==> config.mk <==
export PLATFORM = ihp-sg13g2
export DESIGN_NAME = mem_access_unit
export DESIGN_NICKNAME = d
export VERILOG_FILES = /design/src/rtl/mem_access_unit_pkg.sv /design/src/rtl/mem_access_unit_align.sv /design/src/rtl/mem_access_unit.sv
export SDC_FILE = /design/constraint.sdc
export NUM_CORES = 1
export LEC_CHECK = 0
export BUFFER_PORTS_ARGS = -buffer_cell sg13g2_buf_1
export CAP_MARGIN = 30
export CORE_ASPECT_RATIO = 0.6
export CORE_MARGIN = 20
export CORE_UTILIZATION = 50
export DETAILED_ROUTE_END_ITERATION = 7
export PLACE_DENSITY = 0.76
export SLEW_MARGIN = 20
export SYNTH_ARGS = -nofsm -noshare
export SYNTH_HDL_FRONTEND = slang
export SYNTH_SLANG_ARGS = --single-unit
==> constraint.sdc <==
create_clock -name clk -period 10.5 [get_ports clk]
set_input_delay 1.05 -clock clk [delete_from_list [all_inputs] [get_ports clk]]
set_output_delay 1.05 -clock clk [all_outputs]
set_load 0.005 [all_outputs]
==> src/rtl/mem_access_unit_pkg.sv <==
// mem_access_unit_pkg: pipeline records, memory FSM states and access-size constants
package mem_access_unit_pkg;
  typedef enum logic [1:0] {IDLE, REQ, WAIT} mem_state_t;
  localparam logic [2:0] F3_LB  = 3'b000;
  localparam logic [2:0] F3_LH  = 3'b001;
  localparam logic [2:0] F3_LW  = 3'b010;
  localparam logic [2:0] F3_LD  = 3'b011;
  localparam logic [2:0] F3_LBU = 3'b100;
  localparam logic [2:0] F3_LHU = 3'b101;
  localparam logic [2:0] F3_LWU = 3'b110;
  localparam logic [2:0] MSIZE1 = 3'd0;
  localparam logic [2:0] MSIZE2 = 3'd1;
  localparam logic [2:0] MSIZE4 = 3'd2;
  localparam logic [2:0] MSIZE8 = 3'd3;
  typedef struct packed {
    logic regwrite;
    logic memread;
    logic memwrite;
  } ctl_t;
  typedef struct packed {
    logic        valid;
    logic [63:0] pc;
    logic [31:0] instr;
    ctl_t        ctl;
    logic [4:0]  dst;
    logic [63:0] result;
    logic [63:0] rd2;
  } excute_data_t;
  typedef struct packed {
    logic        valid;
    logic [63:0] pc;
    logic [31:0] instr;
    ctl_t        ctl;
    logic [4:0]  dst;
    logic [63:0] result;
    logic [63:0] addr;
  } memory_data_t;
  typedef struct packed {
    logic        ismem;
    logic [4:0]  dst;
    logic [63:0] data;
  } tran_t;
  function automatic logic is_mem(ctl_t c);
    return c.memread | c.memwrite;
  endfunction
endpackage

==> src/rtl/mem_access_unit_align.sv <==
// mem_align: store lane steering and load extraction/extension for one bus word
module mem_align import mem_access_unit_pkg::*; (
  input  logic [2:0]  i_funct3,
  input  logic [2:0]  i_off,
  input  logic [63:0] i_rd2,
  input  logic [63:0] i_rdata,
  output logic [2:0]  o_size,
  output logic [7:0]  o_mask,
  output logic [63:0] o_wdata,
  output logic [63:0] o_rdata
);
  logic [63:0] w_raw;
  assign o_size = i_funct3[1:0] == 2'd0 ? MSIZE1 : i_funct3[1:0] == 2'd1 ? MSIZE2 :
                  i_funct3[1:0] == 2'd2 ? MSIZE4 : MSIZE8;
  assign o_mask = (o_size == MSIZE1 ? 8'h01 : o_size == MSIZE2 ? 8'h03 :
                   o_size == MSIZE4 ? 8'h0F : 8'hFF) << i_off;
  assign o_wdata = i_rd2 << {i_off, 3'b000};
  assign w_raw = i_rdata >> {i_off, 3'b000};
  // Extend the addressed bytes to 64 bits, signed or unsigned by funct3
  always_comb begin
    o_rdata = w_raw;
    case (i_funct3)
      F3_LB:   o_rdata = {{56{w_raw[7]}}, w_raw[7:0]};
      F3_LH:   o_rdata = {{48{w_raw[15]}}, w_raw[15:0]};
      F3_LW:   o_rdata = {{32{w_raw[31]}}, w_raw[31:0]};
      F3_LBU:  o_rdata = {56'd0, w_raw[7:0]};
      F3_LHU:  o_rdata = {48'd0, w_raw[15:0]};
      F3_LWU:  o_rdata = {32'd0, w_raw[31:0]};
      F3_LD:   o_rdata = w_raw;
      default: o_rdata = w_raw;
    endcase
  end
endmodule

==> src/rtl/mem_access_unit.sv <==
// mem_access_unit: memory stage, runs LD/SD bus transactions and passes ALU results through
module mem_access_unit import mem_access_unit_pkg::*; #(
  parameter int ADDR_W = 64
) (
  input  logic              clk,
  input  logic              reset,
  input  excute_data_t      ex_in,
  output logic              ex_ready,
  output logic              dreq_valid,
  output logic [ADDR_W-1:0] dreq_addr,
  output logic [2:0]        dreq_size,
  output logic [7:0]        dreq_strobe,
  output logic [63:0]       dreq_data,
  input  logic              dresp_addr_ok,
  input  logic              dresp_data_ok,
  input  logic [63:0]       dresp_data,
  output memory_data_t      mem_out,
  output tran_t             fwd
);
  mem_state_t   r_state;
  excute_data_t r_cur;
  memory_data_t r_mem_out;
  logic         w_busy;
  logic         w_done;
  logic [7:0]   w_mask;
  logic [63:0]  w_load;
  assign w_busy = r_state != IDLE;
  assign w_done = (r_state == REQ && dresp_addr_ok && dresp_data_ok) || (r_state == WAIT && dresp_data_ok);
  assign ex_ready = r_state == IDLE;
  assign dreq_valid = w_busy;
  assign dreq_addr = {r_cur.result[ADDR_W-1:3], 3'b000};
  assign dreq_strobe = w_busy && r_cur.ctl.memwrite ? w_mask : 8'd0;
  assign mem_out = r_mem_out;
  mem_align u_align (
    .i_funct3(r_cur.instr[14:12]),
    .i_off   (r_cur.result[2:0]),
    .i_rd2   (r_cur.rd2),
    .i_rdata (dresp_data),
    .o_size  (dreq_size),
    .o_mask  (w_mask),
    .o_wdata (dreq_data),
    .o_rdata (w_load)
  );
  // Accept from execute, walk the bus handshake, register the writeback record
  always_ff @(posedge clk or posedge reset) begin
    if (reset) begin
      r_state <= IDLE;
      r_cur <= '0;
      r_mem_out <= '0;
    end else begin
      r_mem_out.valid <= 1'b0;
      case (r_state)
        IDLE: if (ex_in.valid && is_mem(ex_in.ctl)) begin
          r_cur <= ex_in;
          r_state <= REQ;
        end else if (ex_in.valid) begin
          r_mem_out <= '{valid: 1'b1, pc: ex_in.pc, instr: ex_in.instr, ctl: ex_in.ctl,
                         dst: ex_in.dst, result: ex_in.result, addr: 64'd0};
        end
        REQ: if (dresp_addr_ok) r_state <= dresp_data_ok ? IDLE : WAIT;
        WAIT: if (dresp_data_ok) r_state <= IDLE;
        default: r_state <= IDLE;
      endcase
      if (w_done)
        r_mem_out <= '{valid: 1'b1, pc: r_cur.pc, instr: r_cur.instr, ctl: r_cur.ctl, dst: r_cur.dst,
                       result: r_cur.ctl.memread ? w_load : r_cur.result, addr: r_cur.result};
    end
  end
  // Forwarding record: in-flight load destination while busy, else the registered result
  always_comb begin
    fwd.ismem = w_busy;
    fwd.dst = w_busy ? (r_cur.ctl.regwrite ? r_cur.dst : 5'd0) :
              (r_mem_out.valid && r_mem_out.ctl.regwrite ? r_mem_out.dst : 5'd0);
    fwd.data = w_busy ? 64'd0 : r_mem_out.result;
  end
endmodule

==> impl_results.md, run 1 <==
* Outcome: finished with violations
* Failing checks: fanout limit
* Most frequent cell on the critical path: buf_1
* Internal Pwr Total at 5460 uW
* Crit path buf inv count at 9
* DRT antenna net count at 0
* Cts repair resizes at 0
* Share of cells above drive strength 1 at between 3 and 4%
* Setup tns final at 0 ps
* Nets at 3,561
* Syn avg cell area at 18.4 um2
* Share of total power in sequential cells at 49.8%
* Clk slew on worst S/H paths at 20 ps
* Library cells used by synthesis at 32
* Tap cells at 0
* Final HPWL DP at between 100 and 150 mm
* Worst path arrival time at 3460 ps
* Multi-input logic area at 17,400 um2
* Setup CP Type: in2reg
* Initial DRC Count at 1,613
* Worst-skew pair later-pin latency at 320 ps
* Global route total overflow at 0
* CTS root buffer: buf_16
* Final Max Tran Viols at 0
* Die Span Y at between 200 and 300 um
* Yosys warns at 1
* Worst-path maximum fanout at 8
* Total CTS buffers at 76
* Setup bufs post-CTS at 0
* Register Area at 22,900 um2
* Max_slew headroom at 47.8%
* Pleak at ~2.5 uW
* H-tree Lvls at 4
* CP top delay family: buffers and inverters
* Setup crit end kind: register
* PwrDens at 144 nW/um2
* CP required at 10,690 ps
* I/O pins at 745
* Worst setup SP type: input pin
* Max-fanout violation count at 1
* Final non-filler cell total at 3,264
* CTS tree: built
* Placed Cells incl. Taps at around 3,200
* FMAX at slightly above 0.3 GHz
* GPL Wtd Cong at 0.592
* Worst Max-Slew Pin Slew at 1310 ps
* Most frequent cells in the layout: buf_1 (1,088), dfrbpq_1 (467), o21ai_1 (334), mux2_1 (325), a22oi_1 (195)
* Clock share of power at between 20% and 30%
* Largest net degree at the start of global routing at 17
* Sw frac at between 20% and 30%
* Routed WL at between 100 and 150 mm
* Tot GR Track Use at approximately 14%
* CORE AREA at 86,900 um2
* Synth Instances at 2,401
* Post-DR vias/cell at 6.86
* Residual DRC count at 0
* Fin crit share at between 30% and 40%
* Sequential area share after synthesis at 51.8%
* Commonest non-fill, non-tap cell in the layout: buf_1
* Min-delay worst type: reg2reg
* Row cnt at 60
* Clk sinks at 467
* Filler instances at about 4,300
* Crit path cell chain: buf_1 > nor2_1 > or2_1 > buf_1 > buf_1 > buf_1 > buf_1 > buf_1 > buf_1 > buf_1 > buf_1 > mux2_1
* Antenna diodes at 0
* DR WL/cell at 40.6 um
* Synth-to-layout area growth at 19.7%
* Via Count at 22,400
* Final hold viol count at 0
* Min Tclk post-route at 3260 ps
* Initial antenna violation count at 1
* Die Area at roughly 110,000 um2
* First-pass GRT wire length at 189 mm
* Switching power at between 2000 and 2500 uW
* DR pass1 iterations at 4
* Max VDD drop at around 4.8 mV
* Initial core utilization at 50.8%
* Vias in the first global route at 22,600
* Slowest stage delay, CP at 270 ps
* CP max-delay cell: buf_1
* Setup violators final at 0
* Chip width at 424 um
* Combinational Power Share at 27.9%
* Synth Register Bits at 467
* Max-Cap Viols at 0
* Mapped cell area at around 44,000 um2
* RSZ-0062 raised after global routing: false
* # hold bufs at CTS at 0
* CTS Buffer Depth at 3
* Setup Skew at 9.28 ps
* PortBufs at 740
Yosys cell counts, drive strengths merged:
| library cell | n | area (um2) |
|---|---|---|
| nor2b | 4 | 36.3 |
| nand3b | 1 | 12.7 |
| a221oi | 3 | 43.5 |
| a21o | 12 | 152 |
| inv | 176 | 967 |
| mux2 | 326 | 5920 |
| a22oi | 195 | 2120 |
| nand4 | 5 | 54.4 |
| nor4 | 2 | 21.8 |
| nand2b | 10 | 90.7 |
| tielo | 1 | 7.26 |
| and3 | 2 | 25.4 |
| nor2 | 49 | 367 |
| buf | 310 | 2920 |
| o21ai | 334 | 3030 |
| dfrbpq | 467 | 22900 |
| mux4 | 34 | 1300 |
| nand3 | 100 | 907 |
| or2 | 17 | 154 |
| nor3 | 8 | 72.6 |
| and2 | 143 | 1300 |
| nand2 | 108 | 784 |
| a21oi | 94 | 1010 |
logic make-up after synthesis:
| family | after synthesis | synth area share, % |
|---|---|---|
| compound gates | 638 | 14.4 |
| buf+inv | 486 | 8.81 |
| flops | 467 | 51.8 |
| simple gates | 449 | 8.66 |
| mux | 360 | 16.3 |
| other cells | 1 | 0.0164 |
tightest hold or removal path, delay by kind of cell (launching register included):
kind | cells | cell delay (ps)
and+or+nand+nor | 1 | 40
AOI/OAI and AO/OA | 1 | 40
DFF | 1 | 170
layer usage:
layer	share of wire [%]	wire length, um	track usage (%)	up-vias
Metal1	-	-	-	10400
Metal2	48	63700	33.5	10900
Metal3	46	60800	24.1	1042
Metal4	5.6	7440	0.668	40
Metal5	0.56	748	0.235	-
flip-flops by register name, indices dropped and copies added, names as in the netlist:
register   count
r_cur        171
r_state        2
dreq_addr     61
mem_out      233
final timing paths:
kind                                   from       endpoint  slack (ps)  depth (start not counted)
worst max-delay path             ex_in[134]  dreq_addr[42]        7240                         12
worst min-delay path            mem_out[12]    mem_out[12]         280                          2
worst max register to register    r_cur[64]    mem_out[69]        7780                         10
worst min register to register  mem_out[12]    mem_out[12]         280                          2
max in group asynchronous             reset      r_cur[21]        7500                         10
min in group asynchronous             reset   mem_out[207]        1070                          2
power by group through the flow:
stage	Clock, uW	Combinational, uW	Sequential [uW]
after CTS	1700	2100	3770
final	1700	2120	3780
after global routing	1760	2290	3830
after detailed placement	0	2090	3780
after global placement	0	2040	3760
after floorplan	0	1330	3690
area by class of cell:
type | count | share of cell area [%]
multi-input cells | 1447 | 32.9
inverters | 176 | 1.83
flip-flops and latches | 467 | 43.3
repair buffers | 1088 | 14.9
clock buffers | 82 | 7.03
tie cells | 4 | 0.0549
metrics by stage:
step | instance area (um2) | power, uW | hold slack, ps | util [%] | setup slack, ps
after CTS | 52900 | 7570 | 279 | 60.9 | 7240
after global placement | 49200 | 5800 | 274 | 56.6 | 6890
final | 52900 | 7600 | 285 | 60.9 | 7240
after floorplan | 44200 | 5020 | 275 | - | 1400
after detailed placement | 49200 | 5870 | 278 | 56.6 | 6870
after global routing | 52900 | 7880 | 301 | 60.9 | 7040
(Power assumes the default switching activity.)
==> inputs of run 2 (changes only) <==
- clock period: 10.5 -> 3.2 ns (I/O delays scaled with it)
==> run 2 against run 1 <==
  * The run still ends with fanout limit unresolved
  * Combinational power rose to 3.3 times the previous value
  * Core utilization rose by 0.11 points
  * Critical path depth fell by 1
  * Wire length rose by 1.6%
  * Setup slack got worse by 6900 ps
  * Non-clock buffer count rose by 7
  * Clock skew rose by 4.8 ps
  * Largest power group unchanged
==> impl_results.md, run 2 (synthesis results as in run 1) <==
* DR pass1 iterations at 5 (+1)
* DRT antenna net count at 0 (unchanged)
* Vias in the first global route at 22,500 (-0.31%)
* DR WL Metal4 at 7.17 mm (-3.7%)
* Clk sinks at 467 (unchanged)
* Setup violators final at 0 (unchanged)
* Min Tclk post-route at 2840 ps
* Max VDD drop at 7.71 mV (+62%)
* Setup CP Type: reg2out
* CP max-delay cell: dfrbpq_1
* GPL Wtd Cong at 0.585 (-1.2%)
* Commonest non-fill, non-tap cell in the layout: buf_1
* Worst R2R Start: r_cur[64]
* DR WL/cell at 41.2 um (+1.4%)
* Cts repair resizes at 0 (unchanged)
* Post-DR vias/cell at 6.85 (-0.15%)
* Register Area at 22,900 um2 (unchanged)
* Fin crit share at between 80% and 90%
* Tot GR Track Use at 14.6% (+0.23 points)
* Row cnt at 60 (unchanged)
* Routed WL at 135 mm (+1.6%)
* Final HPWL DP at 111 mm (+1.1%)
* Setup bufs post-CTS at 0 (unchanged)
* Initial core utilization at 50.8% (unchanged)
* CTS tree: built
* Max-Cap Viols at 0 (unchanged)
* Worst setup SP type: register
* Pleak at 2.52 uW (-0.13%)
* H-tree Lvls at 4 (unchanged)
* # hold bufs at CTS at 0 (unchanged)
* Final Max Tran Viols at 0 (unchanged)
* Max FFs per register at 233 (unchanged)
* Nets at 3,568 (+0.20%)
* First-pass GRT wire length at 191 mm (+1.2%)
* Metal2 Routed Length at 65.5 mm (+2.8%)
* PortBufs at 740 (unchanged)
* Chip width at 424 um (unchanged)
* Synth-to-layout area growth at 19.9%
* Critical path origin: r_cur[65]
* Outcome: finished with violations
* Worst-skew pair later-pin latency at 320 ps (about the same)
* Worst path arrival time at 2520 ps (-940 ps)
* Min-delay worst type: in2reg
* Max_slew headroom at 73.9% (+26 points)
* Die Area at 114,000 um2 (unchanged)
* CTS Buffer Depth at 3 (unchanged)
* Share of cells above drive strength 1 at 3.94% (+0.36 points)
* Metal3 WL at 61.1 mm (+0.61%)
* Failing checks: fanout limit
* Total CTS buffers at 76 (unchanged)
* CTS root buffer: buf_16
* Filler instances at 4,251 (+0.024%)
* Setup tns final at 0 ps (unchanged)
* Largest net degree at the start of global routing at 17 (unchanged)
* Worst Max-Slew Pin Slew at 653 ps (-654 ps)
* Slowest stage delay, CP at 310 ps (+40 ps)
* PwrDens at 471 nW/um2 (+230%)
* FMAX at approximately 0.35 GHz
* Initial antenna violation count at 1 (unchanged)
* Worst-path maximum fanout at 8 (unchanged)
* CP required at 2880 ps (-7810 ps)
* Multi-input logic area at 17,400 um2 (unchanged)
* RSZ-0062 raised after global routing: false
* Most frequent cells in the layout: buf_1 (1,084), dfrbpq_1 (467), o21ai_1 (334), mux2_1 (325), a22oi_1 (195)
* Hold path startpoint: dresp_data_ok
* Die Span Y at 270 um (unchanged)
* Max-fanout violation count at 1 (unchanged)
* Final hold viol count at 0 (unchanged)
* Crit path cell chain: buf_1 > buf_1 > buf_1 > buf_1 > buf_1 > buf_1 > mux2_1 > nor2_1 > a21oi_1 > mux2_1 > buf_1
* Setup Skew at 14.1 ps (+4.84 ps)
* Setup crit end kind: output port
* Residual DRC count at 0 (unchanged)
* Final Hold Slack at 160 ps (-124 ps)
* Clk slew on worst S/H paths at 30 ps (about the same)
* I/O pins at 745 (unchanged)
* Global route total overflow at 0 (unchanged)
* Most frequent cell on the critical path: buf_1
* Via Count at 22,400 (+0.094%)
* Initial DRC Count at 1,693 (+5.0%)
* CORE AREA at 86,900 um2 (unchanged)
* Tap cells at 0 (unchanged)
## run 2: power by group
| group | internal, uW | switching [uW] |
|---|---|---|
| registers | 11100 | 1330 |
| logic | 3100 | 3850 |
| clock network | 3720 | 1850 |
## run 2: area by class of cell
type / instances / share of cell area [%]
clock buffer: 82 / 7.02
antenna: 1 / 0.0103
multi-input combinational: 1447 / 32.8
inverter: 176 / 1.84
timing repair buffer: 1095 / 15.1
tie: 4 / 0.0548
sequential: 467 / 43.2
## run 2: worst max-delay path, delay by kind of cell (launching register included)
family	cells	cell delay (ps)
buffers and inverters	7	1440
muxes	2	330
DFF	1	310
and+or+nand+nor	1	70
AOI/OAI and AO/OA	1	40
## run 2: metal layers
| metal | track usage [%] | vias up | part of all wire (%) |
|---|---|---|---|
| Metal5 | 0.380 | - | 0.76 |
| Metal4 | 0.793 | 43 | 5.3 |
| Metal3 | 24.0 | 992 | 45 |
| Metal2 | 34.4 | 10900 | 49 |
| Metal1 | - | 10400 | - |
## run 2: stage by stage
| stage | cell area [um2] | util, % | cells | setup slack [ps] | power (uW) |
|---|---|---|---|---|---|
| 2_1_floorplan | 44200 | - | 2404 | 664 | 16300 |
| 3_3_place_gp | 49200 | 56.7 | 3189 | 846 | 19000 |
| 3_5_place_dp | 49200 | 56.7 | 3189 | 732 | 19300 |
| 4_1_cts | 53000 | 61.0 | 3271 | 345 | 24900 |
| 5_1_grt | 53000 | 61.0 | 3271 | 219 | 25900 |
| 6_report | 53000 | 61.0 | 3272 | 364 | 24900 |
## run 2: path summary, 6_finish.rpt
path                            endpoint  slack, ps  depth (start not counted)
max                        dreq_data[53]        360                         11
max reg2reg                 mem_out[112]        860                          9
min reg2reg                  mem_out[34]        280                          2
min in group asynchronous     r_cur[204]        470                          3
max in group asynchronous     r_cur[162]       1850                          6
min                           r_state[1]        160                          2
==> inputs of run 3 (changes only) <==
- CORE_MARGIN: 20 -> unset
- MAX_ROUTING_LAYER: unset -> Metal4
- clock period: 3.2 -> 3.6 ns (I/O delays scaled with it)
==> run 3 against run 2 <==
  * The flow still finishes with violations (fanout limit)
  * Count of clock-buffer cells in the layout unchanged
  * Die area decreased by 3.0%
  * Global-route usage grew 6.1 points
  * Via count increased by 0.71%
  * Sequential share of layout area increased by 0.079 points
  * Critical path type unchanged
==> impl_results.md, run 3 (synthesis results as in run 1) <==
* Final hold viol count at 0 (unchanged)
* Max VDD drop at 6.30 mV (-18%)
* FMAX at ~0.38 GHz
* CORE AREA at 86,900 um2 (unchanged)
* Setup violators final at 0 (unchanged)
* # hold bufs at CTS at 0 (unchanged)
* CTS Buffer Depth at 3 (unchanged)
* CTS root buffer: buf_16
* DR WL Metal4 at 6.89 mm (-4.0%)
* Die Area at 111,000 um2 (-3.0%)
* FF-to-FF path depth at 9 (unchanged)
* Synth-to-layout area growth at 19.7%
* Clk slew on worst S/H paths at 30 ps (about the same)
* CTS tree: built
* Setup crit end kind: output port
* Cts repair resizes at 0 (unchanged)
* Max-fanout violation count at 1 (unchanged)
* Final HPWL DP at 109 mm (-1.4%)
* Max_slew headroom at 67.8% (-6.2 points)
* Setup CP Type: reg2out
* PortBufs at 740 (unchanged)
* Nets at 3,558 (-0.28%)
* Final instance area at 52,900 um2 (-0.18%)
* DR WL/cell at 40.9 um (-0.67%)
* DR pass1 iterations at 5 (unchanged)
* Max-Cap Viols at 0 (unchanged)
* Pre-CTS WS at 1300 ps (+572 ps)
* Initial core utilization at 50.8% (unchanged)
* Setup tns final at 0 ps (unchanged)
* Crit path cell chain: buf_1 > buf_1 > buf_1 > buf_1 > buf_1 > buf_1 > nand2_1 > a21oi_1 > a21oi_1 > o21ai_1 > buf_1
* GPL Wtd Cong at 0.803 (+37%)
* Residual DRC count at 0 (unchanged)
* Die Span Y at 265 um (-1.9%)
* Largest net degree at the start of global routing at 17 (unchanged)
* RSZ-0062 raised after global routing: false
* Vias in the first global route at 22,900 (+1.7%)
* Outcome: finished with violations
* First-pass GRT wire length at 192 mm (+0.59%)
* Tot GR Track Use at 20.7% (+6.1 points)
* Initial antenna violation count at 1 (unchanged)
* Worst-path maximum fanout at 8 (unchanged)
* Total CTS buffers at 76 (unchanged)
* Initial DRC Count at 1,868 (+10%)
* Global route total overflow at 0 (unchanged)
* Most frequent cells in the layout: buf_1 (1,081), dfrbpq_1 (467), o21ai_1 (334), mux2_1 (325), a22oi_1 (195)
* Setup bufs post-CTS at 0 (unchanged)
* Post-DR vias/cell at 6.92 (+1.0%)
* Final Power at 22,200 uW (-11%)
* Worst-skew pair later-pin latency at 320 ps (about the same)
* Commonest non-fill, non-tap cell in the layout: buf_1
* PnR worst setup slack at 984 ps (+620 ps)
* Failing checks: fanout limit
* Chip width at 419 um (-1.2%)
* Clk sinks at 467 (unchanged)
* Min Tclk post-route at 2620 ps
* Metal3 WL at 62.9 mm (+2.8%)
* Row cnt at 60 (unchanged)
* Via Count at 22,600 (+0.71%)
* DRT antenna net count at 0 (unchanged)
* H-tree Lvls at 4 (unchanged)
* Setup Skew at 15.5 ps (+1.40 ps)
* Worst setup SP type: register
* Pleak at 2.53 uW (+0.40%)
* Worst path arrival time at 2260 ps (-260 ps)
* I/O pins at 745 (unchanged)
* Min-delay worst type: in2reg
* Final Max Tran Viols at 0 (unchanged)
* DP Area at 49,200 um2 (-0.20%)
* Metal2 Routed Length at 63.8 mm (-2.6%)
* Fin crit share at 72.7%
* Worst Max-Slew Pin Slew at 808 ps (+155 ps)
* Max FFs per register at 233 (unchanged)
* Slowest stage delay, CP at 220 ps (-90 ps)
* CP required at 3240 ps (+360 ps)
* Tap cells at 0 (unchanged)
* Hold Path Stages at 2 (unchanged)
* CP max-delay cell: buf_1
* Share of cells above drive strength 1 at 3.74% (-0.20 points)
* Finished Core Util at 60.9% (-0.11 points)
* PwrDens at 420 nW/um2 (-11%)
* Most frequent cell on the critical path: buf_1
* Routed WL at 134 mm (-0.97%)
run 3: changes by cell type in the layout (fill, tap and decap cells not counted), sizes merged:
| cell | before | now |
|---|---|---|
| buf | 1177 | 1167 |
run 3: worst paths after layout:
path / slack (ps) / from / endpoint
setup / recovery: 980 / r_cur[65] / dreq_data[56]
hold / removal: 200 / dresp_data_ok / r_state[1]
setup reg to reg: 1300 / r_cur[66] / mem_out[117]
hold reg to reg: 290 / mem_out[10] / mem_out[10]
max in group asynchronous: 2110 / reset / mem_out[81]
min in group asynchronous: 290 / reset / mem_out[201]
run 3: routing by layer:
layer,global-route usage [%],share of wire (%)
Metal5,-,0
Metal4,0.427,5.2
Metal3,25.2,47
Metal2,35.4,48
run 3: layout make-up:
type	instances	area (um2)
Fill cell	4240	34000
Sequential cell	467	22900
Multi-Input combinational cell	1447	17400
Timing Repair Buffer	1085	7880
Clock buffer	82	3720
Inverter	176	973
Tie cell	4	29.0
Antenna cell	1	5.44
run 3: where the power goes:
group | switching (uW) | internal [uW]
combinational | 3440 | 2750
sequential | 1200 | 9860
clock | 1660 | 3310
total | 6290 | 15900
run 3: worst max-delay path: cells and delay by family, from the launching register on:
family | cells | cell delay (ps)
DFF | 1 | 200
buffers and inverters | 7 | 1350
AOI/OAI and AO/OA | 3 | 300
and+or+nand+nor | 1 | 90
run 3: per-stage QoR:
stage	instances	hold WS (ps)
after CTS	3261	143
after floorplan	2404	275
after global placement	3179	275
after global routing	3262	160
after detailed placement	3179	280
final	3262	195
